--- src/rtl/stream_demux_pkg.sv ---
// Shared types and defaults for the 1-to-N stream demultiplexer.
package stream_demux_pkg;

  // Packet-tracking state: IDLE routes by in_sel, LOCKED by the latched select.
  typedef enum logic [0:0] {
    ST_IDLE   = 1'b0,
    ST_LOCKED = 1'b1
  } demux_state_e;

  localparam int DEF_W     = 8;
  localparam int DEF_N_OUT = 4;

endpackage

--- src/rtl/out_slot.sv ---
// One-entry output register with valid/ready handshake. The slot is free when
// empty or when its current beat drains this cycle, so fill and drain can
// happen on the same edge.
module out_slot
  import stream_demux_pkg::*;
#(
  parameter int W = DEF_W
) (
  input  logic         clk,
  input  logic         rst_n,
  input  logic         load,
  input  logic [W-1:0] load_data,
  input  logic         load_last,
  input  logic         out_ready,
  output logic         free,
  output logic         out_valid,
  output logic [W-1:0] out_data,
  output logic         out_last
);

  logic         valid_q, valid_d;
  logic [W-1:0] data_q,  data_d;
  logic         last_q,  last_d;

  assign free      = ~valid_q | out_ready;
  assign out_valid = valid_q;
  assign out_data  = data_q;
  assign out_last  = last_q;

  // Next-state: load a new beat, drain the held one, or keep it stable.
  always_comb begin
    valid_d = valid_q;
    data_d  = data_q;
    last_d  = last_q;
    if (load) begin
      valid_d = 1'b1;
      data_d  = load_data;
      last_d  = load_last;
    end else if (out_ready) begin
      valid_d = 1'b0;
    end else begin
      valid_d = valid_q;
    end
  end

  // Slot register; reset discards any buffered beat.
  always_ff @(posedge clk or negedge rst_n) begin
    if (!rst_n) begin
      valid_q <= 1'b0;
      data_q  <= '0;
      last_q  <= 1'b0;
    end else begin
      valid_q <= valid_d;
      data_q  <= data_d;
      last_q  <= last_d;
    end
  end

endmodule

--- src/rtl/stream_demux1_to_n.sv ---
// Registered 1-to-N stream demultiplexer. The select is taken from the first
// beat of a packet and held until its last beat. Each channel has its own
// one-entry register, so a stalled channel never blocks traffic to others.
// Optional feature: define DEMUX_ERR_EN to make err a sticky flag for packets
// whose select is out of range; otherwise err is always 0.
module stream_demux1_to_n
  import stream_demux_pkg::*;
#(
  parameter  int N_OUT = DEF_N_OUT,
  parameter  int W     = DEF_W,
  localparam int SEL_W = $clog2(N_OUT)
) (
  input  logic               clk,
  input  logic               rst_n,
  input  logic               in_valid,
  output logic               in_ready,
  input  logic [W-1:0]       in_data,
  input  logic [SEL_W-1:0]   in_sel,
  input  logic               in_last,
  output logic [N_OUT-1:0]   out_valid,
  input  logic [N_OUT-1:0]   out_ready,
  output logic [N_OUT*W-1:0] out_data,
  output logic [N_OUT-1:0]   out_last,
  output logic               err
);

  localparam int              N_PAD   = 1 << SEL_W;
  localparam logic [SEL_W:0]  N_OUT_C = (SEL_W+1)'(N_OUT);

  demux_state_e     state_q, state_d;
  logic [SEL_W-1:0] lock_sel_q, lock_sel_d;
  logic             err_q, err_d;

  logic [SEL_W-1:0] target_s;
  logic             in_range_s;
  logic             accept_s;
  logic [N_OUT-1:0] free_s;
  logic [N_PAD-1:0] free_pad_s;
  logic [N_OUT-1:0] load_s;

  assign accept_s = in_valid & in_ready;
  assign err      = err_q;

  // Target channel and input ready; out-of-range targets are always ready so
  // the packet is swallowed.
  always_comb begin
    if (state_q == ST_LOCKED) begin
      target_s = lock_sel_q;
    end else begin
      target_s = in_sel;
    end
    in_range_s = ({1'b0, target_s} < N_OUT_C);
    free_pad_s = '0;
    free_pad_s[N_OUT-1:0] = free_s;
    if (in_range_s) begin
      in_ready = free_pad_s[target_s];
    end else begin
      in_ready = 1'b1;
    end
  end

  // One-hot load strobe to the target channel on an accepted in-range beat.
  always_comb begin
    load_s = '0;
    for (int k = 0; k < N_OUT; k++) begin
      load_s[k] = accept_s & in_range_s & (target_s == SEL_W'(k));
    end
  end

  // Packet FSM, select lock and sticky error flag.
  always_comb begin
    state_d    = state_q;
    lock_sel_d = lock_sel_q;
    err_d      = err_q;
    case (state_q)
      ST_IDLE: begin
        if (accept_s && !in_last) begin
          state_d    = ST_LOCKED;
          lock_sel_d = in_sel;
        end else begin
          state_d = ST_IDLE;
        end
      end
      ST_LOCKED: begin
        if (accept_s && in_last) begin
          state_d = ST_IDLE;
        end else begin
          state_d = ST_LOCKED;
        end
      end
      default: begin
        state_d = ST_IDLE;
      end
    endcase
`ifdef DEMUX_ERR_EN
    if ((state_q == ST_IDLE) && accept_s && !in_range_s) begin
      err_d = 1'b1;
    end else begin
      err_d = err_q;
    end
`else
    err_d = 1'b0;
`endif
  end

  // Control registers.
  always_ff @(posedge clk or negedge rst_n) begin
    if (!rst_n) begin
      state_q    <= ST_IDLE;
      lock_sel_q <= '0;
      err_q      <= 1'b0;
    end else begin
      state_q    <= state_d;
      lock_sel_q <= lock_sel_d;
      err_q      <= err_d;
    end
  end

  genvar g;
  generate
    for (g = 0; g < N_OUT; g++) begin : g_slot
      out_slot #(.W(W)) u_slot (
        .clk       (clk),
        .rst_n     (rst_n),
        .load      (load_s[g]),
        .load_data (in_data),
        .load_last (in_last),
        .out_ready (out_ready[g]),
        .free      (free_s[g]),
        .out_valid (out_valid[g]),
        .out_data  (out_data[g*W +: W]),
        .out_last  (out_last[g])
      );
    end
  endgenerate

endmodule

--- config.mk ---
export PLATFORM = asap7
export DESIGN_NAME = stream_demux1_to_n
export DESIGN_NICKNAME = d
export VERILOG_FILES = /design/src/rtl/stream_demux_pkg.sv /design/src/rtl/out_slot.sv /design/src/rtl/stream_demux1_to_n.sv
export SDC_FILE = /design/constraint.sdc
export NUM_CORES = 1
export LEC_CHECK = 0
export BUFFER_PORTS_ARGS = -buffer_cell BUFx2_ASAP7_75t_R
export CAP_MARGIN = 20
export CELL_PAD_IN_SITES_DETAIL_PLACEMENT = 0
export CELL_PAD_IN_SITES_GLOBAL_PLACEMENT = 1
export CORE_ASPECT_RATIO = 1.4
export CORE_MARGIN = 2
export CORE_UTILIZATION = 46
export CORNER = WC
export DETAILED_ROUTE_END_ITERATION = 8
export PLACE_DENSITY_LB_ADDON = 0.2
export SLEW_MARGIN = 25
export SYNTH_ARGS = -nofsm -noshare
export SYNTH_HDL_FRONTEND = slang
export SYNTH_HIERARCHICAL = 1
export SYNTH_MINIMUM_KEEP_SIZE = 0
export SYNTH_SLANG_ARGS = --single-unit
--- constraint.sdc ---
# times in ps, capacitances in fF
create_clock -name clk -period 668 [get_ports clk]
set_input_delay 133.6 -clock clk [delete_from_list [all_inputs] [get_ports clk]]
set_output_delay 133.6 -clock clk [all_outputs]
set_load 5 [all_outputs]
# Word-level counts from Yosys, hierarchy flattened
# Index checks and enable logic that the tools add are counted.
# W data, S select, Z words.
totals:
  regBits: 43
  input_bits: 18
  out_inout_bits: 42
  word_cells: 55
op_classes:
  magnitude_cmp: 1
  n_eq_ne: 3
  mux: 14
  n_bitwise: 14
  reduce_logical: 9
op_table:
  columns: ["cell", "count"]
  rows:
  - ["$mux W1", 11]
  - ["$reduce_bool A2 Y1", 4]
  - ["$and A1 B1 Y1", 5]
  - ["$not A1 Y1", 5]
  - ["$eq A2 B2 Y1 const B", 2]
  - ["$or A1 B1 Y1", 4]
  - ["$lt A2 B3 Y1 const B", 1]
  - ["$bmux W1 S2", 1]
  - ["$eq A2 B1 Y1 const B", 1]
  - ["$logic_and A1 B1 Y1", 2]
  - ["$logic_not A2 Y1", 1]
  - ["$mux W2", 1]
  - ["$pmux W1 S2", 1]
  - ["$reduce_and A2 Y1", 1]
  - ["$logic_not A1 Y1", 1]

# Longest topological paths before layout
# Gate-level depths: netlist of run 1.
logic_depth:
  ltp_word: 8
  depth_mapped: 9
  ltp_nobuf: 7

# By module
# The synthesis of run 1 kept the hierarchy.
modules_own_cells:
  columns: ["mod", "n_inst", "cells_each", "area_per_inst_um2", "seq_area_each_um2"]
  rows:
  - ["out_slot", 4, 44, 6.517, 3.791]
  - ["stream_demux1_to_n", 1, 40, 4.607, 1.137]

# Worst setup path before layout of run 1
# Ideal clock, no wire load.
synth_timing:
  kind: "input to register"
  start: "input out_ready[0]"
  end: "register g_slot[3].u_slot.data_q[0]"
  setup_ps: 34.3
  arrival_ps: 470.3
  required_ps: 633.7
  slack_ps: 163.4
  path_stages: 9
  n_path_buf: 2
  cell_sequence: "OR2x2 BUFx3 AND2x2 AO33x2 OA31x2 AND2x2 BUFx6f INVx3 AO21x2"
synth_between:
  elab_chain_cells: 5
synth_rtl:
  columns: ["item", "line", "rtl"]
  rows:
  - ["start: declaration", "stream_demux1_to_n.sv:21", "input logic [N_OUT-1:0] out_ready,"]
  - ["$or A1 B1 Y1", "out_slot.sv:25", "assign free = ~valid_q | out_ready;"]
  - ["via free_pad_s[0]", "stream_demux1_to_n.sv:38", "logic [N_PAD-1:0] free_pad_s;"]
  - ["$bmux W1 S2", "stream_demux1_to_n.sv:56", "in_ready = free_pad_s[target_s];"]
  - ["$mux W1 (not written as such)", "stream_demux1_to_n.sv:56", null]
  - ["$and A1 B1 Y1", "stream_demux1_to_n.sv:41", "assign accept_s = in_valid & in_ready;"]
  - ["$and A1 B1 Y1", "stream_demux1_to_n.sv:66", "load_s[k] = accept_s & in_range_s & (target_s == SEL_W'(k));"]
  - ["via load_s[3]", "stream_demux1_to_n.sv:39", "logic [N_OUT-1:0] load_s;"]
  - ["end signal: assignment", "out_slot.sv:54", "data_q <= data_d;"]
  - ["end: declaration", "out_slot.sv:22", "logic [W-1:0] data_q, data_d;"]
# The timed path passes the listed nets, and every way through them passes these cells. The select of a mux whose other input is x is not followed.
# A chain may end at the register's enable or synchronous reset.

# Final worst setup path of run 1
layout_timing:
  start: "register state_q"
  end: "output in_ready"
layout_between:
  elab_chain_cells: 3
layout_rtl:
  columns: ["item", "line", "rtl"]
  rows:
  - ["start: declaration", "stream_demux1_to_n.sv:30", "demux_state_e state_q, state_d;"]
  - ["start signal: assignment", "stream_demux1_to_n.sv:113", "state_q <= state_d;"]
  - ["$mux W2", "stream_demux1_to_n.sv:47", "if (state_q == ST_LOCKED) begin"]
  - ["$bmux W1 S2", "stream_demux1_to_n.sv:56", null]
  - ["$mux W1 (not written as such)", "stream_demux1_to_n.sv:56", null]
  - ["end: declaration", "stream_demux1_to_n.sv:16", "output logic in_ready,"]
# No other way between the ends. The select of a mux whose other input is x is not followed.

==> key figures, run 1 <==
Die
  • I/O Pins: 60
  • Row count: 35
  • Initial Util: 47.71%
  • Die area: 148.9 um^2
  • Die height: 13.66 um
  • Core area: 64.30 um^2
  • Die Width: about 11 um

Clock network
  • Root buffer cell: BUFx2
  • Clock Sinks: 43
  • H-tree Lvls: 2
  • CTS tree: done
  • Post-cts sizing count: 0
  • Clock-pin slew on the worst setup and hold paths: 58 ps
  • Hold Buf Count CTS: 0
  • Clock Tree Buf Depth: 2
  • Clk Latency, worst-skew pair: just under 80 ps
  • Num CTS Buffers: 5
  • Setup Fix Bufs, Post-CTS: 0

Yosys
  • Synthesized area: 30.68 um^2
  • Avg Inst Size Synth: around 0.14 um^2
  • Sequential area share after synthesis: between 50% and 60%
  • Count of cell types in the netlist: 26
  • #FFs+latches synth: 43
  • Cells after synthesis: 216
  • Post-synth top area share: 53.14%
  • Top cells by area, synth: DFFASRHQNx1 53%, AO21x2 13%, AND2x2 11%
  • Ys Warns: 36
  • Biggest area consumer among synthesized cells: DFFASRHQNx1

Pwr
  • LEAKAGE: about 400 nW
  • PD cells: 8426 nW/um^2
  • Maximum VDD drop: between 1.5 and 2 mV

STA
  • Setup Skew: 8.045 ps
  • Slew headroom: between 40 and 50%
  • Setup TNS: 0 ps
  • # setup viols final: 0
  • Max Fclk: approximately 1700 MHz
  • RSZ-0062 raised after global routing: no
  • Fin. Hold Viols: 0
  • Worst slew pin tran: around 160 ps
  • Final Max Tran Viols: 0
  • Period utilization: 87.19%
  • Crit path time final: 582.5 ps

Placement
  • Dpl hpwl: 526.1 um
  • GPL Wtd Cong: 0.5504
  • Number of port buffers: 58
  • Area of placed instances: 37.67 um^2

GRT
  • Largest net degree at the start of global routing: 25
  • Total GRT Usage: 5.496%
  • Vias in the first global route: 1991
  • Global-route wire length before repair: around 1.0 mm
  • Total gr overflow: 0

Critical path
  • CP Class: flip-flop to primary output
  • Crit path launch: state_q
  • CP max FO: 9
  • WP data required: between 500 and 600 ps
  • R2r startpoint: state_q
  • Critical Path Start Type: flip-flop
  • Setup crit end kind: primary output
  • Crit path arrival time: 449 ps

Layout
  • Most frequent cells in the layout: 65 x BUFx2, 44 x INVx1, 43 x DFFASRHQNx1, 43 x TIEHIx1, 40 x AND2x2
  • Antenna cells: 0
  • Share of cells above drive strength 1: 53.85%
  • Design Area, Final: 38.46 um^2
  • Area Overhead vs Synth: 25.38%
  • # nets final: 329
  • Commonest non-fill, non-tap cell in the layout: BUFx2

Drt
  • Vias: 2070
  • Post-Route WL: 655 um
  • Residual DRC count: 0
  • Vias per inst: 5.419
  • Mean routed wirelength per cell: 1.715 um
  • DRT iter0 DRCs: 14
  • First-pass DRT Iterations: 2
  • Post-DRT Antenna Nets: 0

Run
  • Max Cap Viol: 0

Run status
  • Status: finished clean

Worst hold path
  • Hold crit path type: input port to asynchronous set/reset pin
==> layer usage <==
| metal | wire length (um) | GRT usage, % |
|---|---|---|
| M7 | 0 | 0 |
| M6 | 0 | 0 |
| M5 | 36 | 1.824 |
| M4 | 48 | 2.243 |
| M3 | 329 | 12.08 |
| M2 | 240 | 10.49 |
==> cells by family (layout without fill, tap and decap cells) <==
group	count (synthesis)	in the layout	synth area share [%]
buf+inv	58	116	10.79
simple gates	60	60	18.30
compound gates	49	49	16.92
flops	43	43	53.14
other cells	6	44	0.8555
==> worst paths after layout <==
path | slack, ps | end | cells after the start
max | 86 | in_ready | 5
min | 63 | g_slot[3].u_slot/out_data[2] | 1
max reg2reg | 165 | g_slot[0].u_slot/out_valid | 7
min reg2reg | 105 | g_slot[0].u_slot/out_data[4] | 2
max in group asynchronous | 444 | g_slot[2].u_slot/out_data[4] | 2
min in group clk | 81 | g_slot[2].u_slot/out_valid | 3
==> stage by stage <==
stage,setup WS (ps),std cells,hold WS [ps],util [%],total power [mW]
2_1_floorplan,163.4,254,105.4,-,0.2561
3_3_place_gp,139.1,374,106.4,58.59,0.2941
3_5_place_dp,137.2,374,106.7,58.59,0.2950
4_1_cts,83.82,382,63.23,59.82,0.3271
5_1_grt,68.11,382,60.49,59.82,0.3377
6_report,85.55,382,63.00,59.82,0.3241
==> report_power, final <==
part           switching [mW]  internal (mW)  leakage, nW
registers              0.0114         0.0958         95.8
clock network          0.0181         0.0150         12.3
logic                   0.106         0.0777          288
total                   0.135          0.188          396
==> synthesized netlist by cell type, drive strengths merged <==
cell type   n
NOR2        3
AO33        1
AND2       41
AND4        1
INV        49
NAND2       5
OA31        1
AND3        5
OR2         4
BUF         9
TIEHI       5
TIELO       1
AO221       1
DFFASRHQN  43
OA21        3
AOI21       2
OR3         1
AO21       41
==> critical path, stage by stage, from the launching register on <==
cell         delay (ps)
DFFASRHQNx1         132
INVx4                36
NOR2x1               31
AO33x2               71
OR3x2                54
BUFx2                43
==> layout make-up <==
| cell class | count | area (um^2) |
|---|---|---|
| flip-flops and latches | 43 | 16.30 |
| fillers | 408 | 25.84 |
| clock buffers | 8 | 0.7873 |
| repair buffers | 59 | 4.301 |
| tie cells | 44 | 1.925 |
| inverters | 49 | 2.304 |
| well taps | 70 | 2.041 |
| multi-input cells | 109 | 10.80 |
==> state kept, by name, indices dropped and copies added, names as in the netlist <==
| name | flops |
|---|---|
| g_slot.u_slot/out_data | 32 |
| g_slot.u_slot/out_last | 4 |
| g_slot.u_slot/out_valid | 4 |
| lock_sel_q | 2 |
| state_q | 1 |
Power figures use the tool's default switching activity.
==> run 2: changes to the inputs <==
--- a/config.mk
+++ b/config.mk
@@ -10,7 +10,7 @@
 export CELL_PAD_IN_SITES_DETAIL_PLACEMENT = 0
 export CELL_PAD_IN_SITES_GLOBAL_PLACEMENT = 1
 export CORE_ASPECT_RATIO = 1.4
-export CORE_MARGIN = 2
+export CORE_MARGIN = 1.2
 export CORE_UTILIZATION = 46
 export CORNER = WC
 export DETAILED_ROUTE_END_ITERATION = 8
==> run 2 against run 1 <==
Hold slack improved by 15 ps; via count down 1.9%; largest power group unchanged; worst setup slack lost 3.6 ps; highest routed layer unchanged; critical path type unchanged; sequential share of layout area hardly changed; final area hardly changed; critical endpoint unchanged; die area fell by 25%; global-route usage increased by 1.5 points.
==> key figures, run 2 (synthesis gave the netlist of run 1 again) <==
Run
  • Max Cap Viol: 0 (unchanged)

Placement
  • Area of placed instances: 37.67 um^2 (unchanged)
  • Number of port buffers: 58 (unchanged)
  • Dpl hpwl: 486.9 um (-7.5%)
  • DP Cell Count: 374 (unchanged)
  • GPL Wtd Cong: 0.5283 (-4.0%)

Layout
  • # nets final: 329 (unchanged)
  • Multi-input logic area: 10.80 um^2 (unchanged)
  • Fill count: 403 (-1.2%)
  • Max reg flops: 32 (unchanged)
  • Share of cells above drive strength 1: 53.85% (unchanged)
  • Design Area, Final: 38.49 um^2 (about the same)
  • Layout Cells excl Fill: 382 (unchanged)
  • Most frequent cells in the layout: 64 x BUFx2, 44 x INVx1, 43 x DFFASRHQNx1, 43 x TIEHIx1, 40 x AND2x2
  • Storage element area: 16.30 um^2 (unchanged)
  • Antenna cells: 0 (unchanged)
  • Commonest non-fill, non-tap cell in the layout: BUFx2
  • Area Overhead vs Synth: 25.48% (about the same)

STA
  • Setup Skew: 9.419 ps (+1.374 ps)
  • Fin. Hold Viols: 0 (unchanged)
  • Worst slew pin tran: 209.8 ps (+48.74 ps)
  • RSZ-0062 raised after global routing: no
  • Slew headroom: 34.44% (-15 points)
  • Crit path time final: 586.1 ps (+3.634 ps)
  • Setup TNS: 0 ps (unchanged)
  • Period utilization: 87.74% (+0.54 points)
  • Final Max Tran Viols: 0 (unchanged)
  • Max Fclk: 1706 MHz (-0.62%)
  • # setup viols final: 0 (unchanged)
  • Hold_ws: 78.39 ps (+15.39 ps)

Die
  • Initial Util: 47.33% (-0.38 points)
  • Die height: 12.06 um (-12%)
  • Row count: 35 (unchanged)
  • Die area: 112.2 um^2 (-25%)
  • Die Width: 9.301 um (-15%)
  • I/O Pins: 60 (unchanged)
  • Core area: 64.81 um^2 (+0.79%)

Clock network
  • Num CTS Buffers: 5 (unchanged)
  • CTS tree: done
  • Root buffer cell: BUFx2
  • Post-cts sizing count: 0 (unchanged)
  • Setup Fix Bufs, Post-CTS: 0 (unchanged)
  • Clk Latency, worst-skew pair: 82 ps (+2 ps)
  • H-tree Lvls: 2 (unchanged)
  • Clock Tree Buf Depth: 2 (unchanged)
  • Clock Sinks: 43 (unchanged)
  • Hold Buf Count CTS: 0 (unchanged)
  • Clock-pin slew on the worst setup and hold paths: 63 ps (+5 ps)

Drt
  • M3 WL post-DR: 315 um (-4.3%)
  • Mean routed wirelength per cell: 1.607 um (-6.3%)
  • Vias per inst: 5.314 (-1.9%)
  • DRT M2 WL: 212 um (-12%)
  • First-pass DRT Iterations: 2 (unchanged)
  • Top Layer Used: M5
  • Residual DRC count: 0 (unchanged)
  • M4 Wirelength: 57 um (+19%)
  • Post-Route WL: 614 um (-6.3%)
  • Post-DRT Antenna Nets: 0 (unchanged)
  • Vias: 2030 (-1.9%)
  • DRT iter0 DRCs: 41 (+27)

Worst hold path
  • Hold crit path type: input port to flip-flop
  • WHS Path Cells: 3

GRT
  • Vias in the first global route: 1969 (-1.1%)
  • Total gr overflow: 0 (unchanged)
  • Largest net degree at the start of global routing: 32 (+28%)
  • Total GRT Usage: 6.968% (+1.5 points)
  • Global-route wire length before repair: 1.000 mm (-4.1%)

Critical path
  • Worst-case reg-to-reg path depth: 7 (unchanged)
  • Delay-heaviest family, CP: flip-flops
  • Critical Path Start Type: flip-flop
  • WP data required: 534 ps (about the same)
  • CP cell instances: INVx4 > NOR2x1 > AO33x2 > OR3x2 > BUFx2
  • CP max FO: 9 (unchanged)
  • Crit path largest cell delay: 134 ps (+3 ps)
  • Crit path arrival time: 452 ps (+4 ps)
  • CP Depth: 5 (unchanged)
  • Setup crit end kind: primary output
  • Buf+Inv Stages, Crit Path: 2 (unchanged)
  • CP Class: flip-flop to primary output
  • CP max-delay cell: DFFASRHQNx1

Pwr
  • LEAKAGE: 397.4 nW (+0.27%)
  • Maximum VDD drop: 1.837 mV (+17%)
  • PD cells: 8444 nW/um^2 (+0.21%)

Run status
  • Status: finished clean
==> run 2: metal layers <==
metal	up-vias	global-route usage, %
M4	35	2.533
M7	-	0
M2	1080	14.50
M3	123	14.41
M6	0	0
M5	0	2.548
M1	792	-
==> run 2: final timing paths <==
kind	startpoint	slack (ps)	endpoint
worst min-delay path	out_ready[0]	78	g_slot[0].u_slot/out_valid
max in group asynchronous	rst_n	439	g_slot[2].u_slot/out_data[5]
worst max register to register	state_q	157	g_slot[1].u_slot/out_valid
worst max-delay path	state_q	82	in_ready
min in group asynchronous	rst_n	80	g_slot[0].u_slot/out_data[0]
worst min register to register	g_slot[1].u_slot/out_data[7]	105	g_slot[1].u_slot/out_data[7]
==> run 2: cell type report <==
type                            count  area share (%)
Clock inverter                      1          0.1894
Multi-Input combinational cell    109           28.07
Tie cell                           44           5.000
Clock buffer                        7           1.932
Sequential cell                    43           42.35
Tap cell                           70           5.303
Timing Repair Buffer               59           11.17
Inverter                           49           5.985
==> run 2: per-stage QoR <==
| step | power, mW | setup WS (ps) | util (%) |
|---|---|---|---|
| 6_report | 0.3250 | 81.91 | 59.39 |
| 4_1_cts | 0.3277 | 82.13 | 59.39 |
| 2_1_floorplan | 0.2561 | 163.4 | - |
| 3_3_place_gp | 0.2930 | 133.4 | 58.13 |
| 3_5_place_dp | 0.2940 | 132.9 | 58.13 |
| 5_1_grt | 0.3373 | 66.02 | 59.39 |
==> run 2: worst register-to-register path: stages, from the launching register on <==
cell and delay (ps):
DFFASRHQNx1 134, INVx4 37, AND4x2 56, AO221x1 38, OA31x2 72, AND3x2 80, INVx3 40, NAND2x2 26
==> run 2: where the power goes <==
group          internal, mW  switching, mW  total, mW
Sequential           0.0958         0.0117      0.108
Clock                0.0154         0.0192     0.0346
Combinational        0.0777          0.105      0.183
Total                 0.189          0.136      0.325
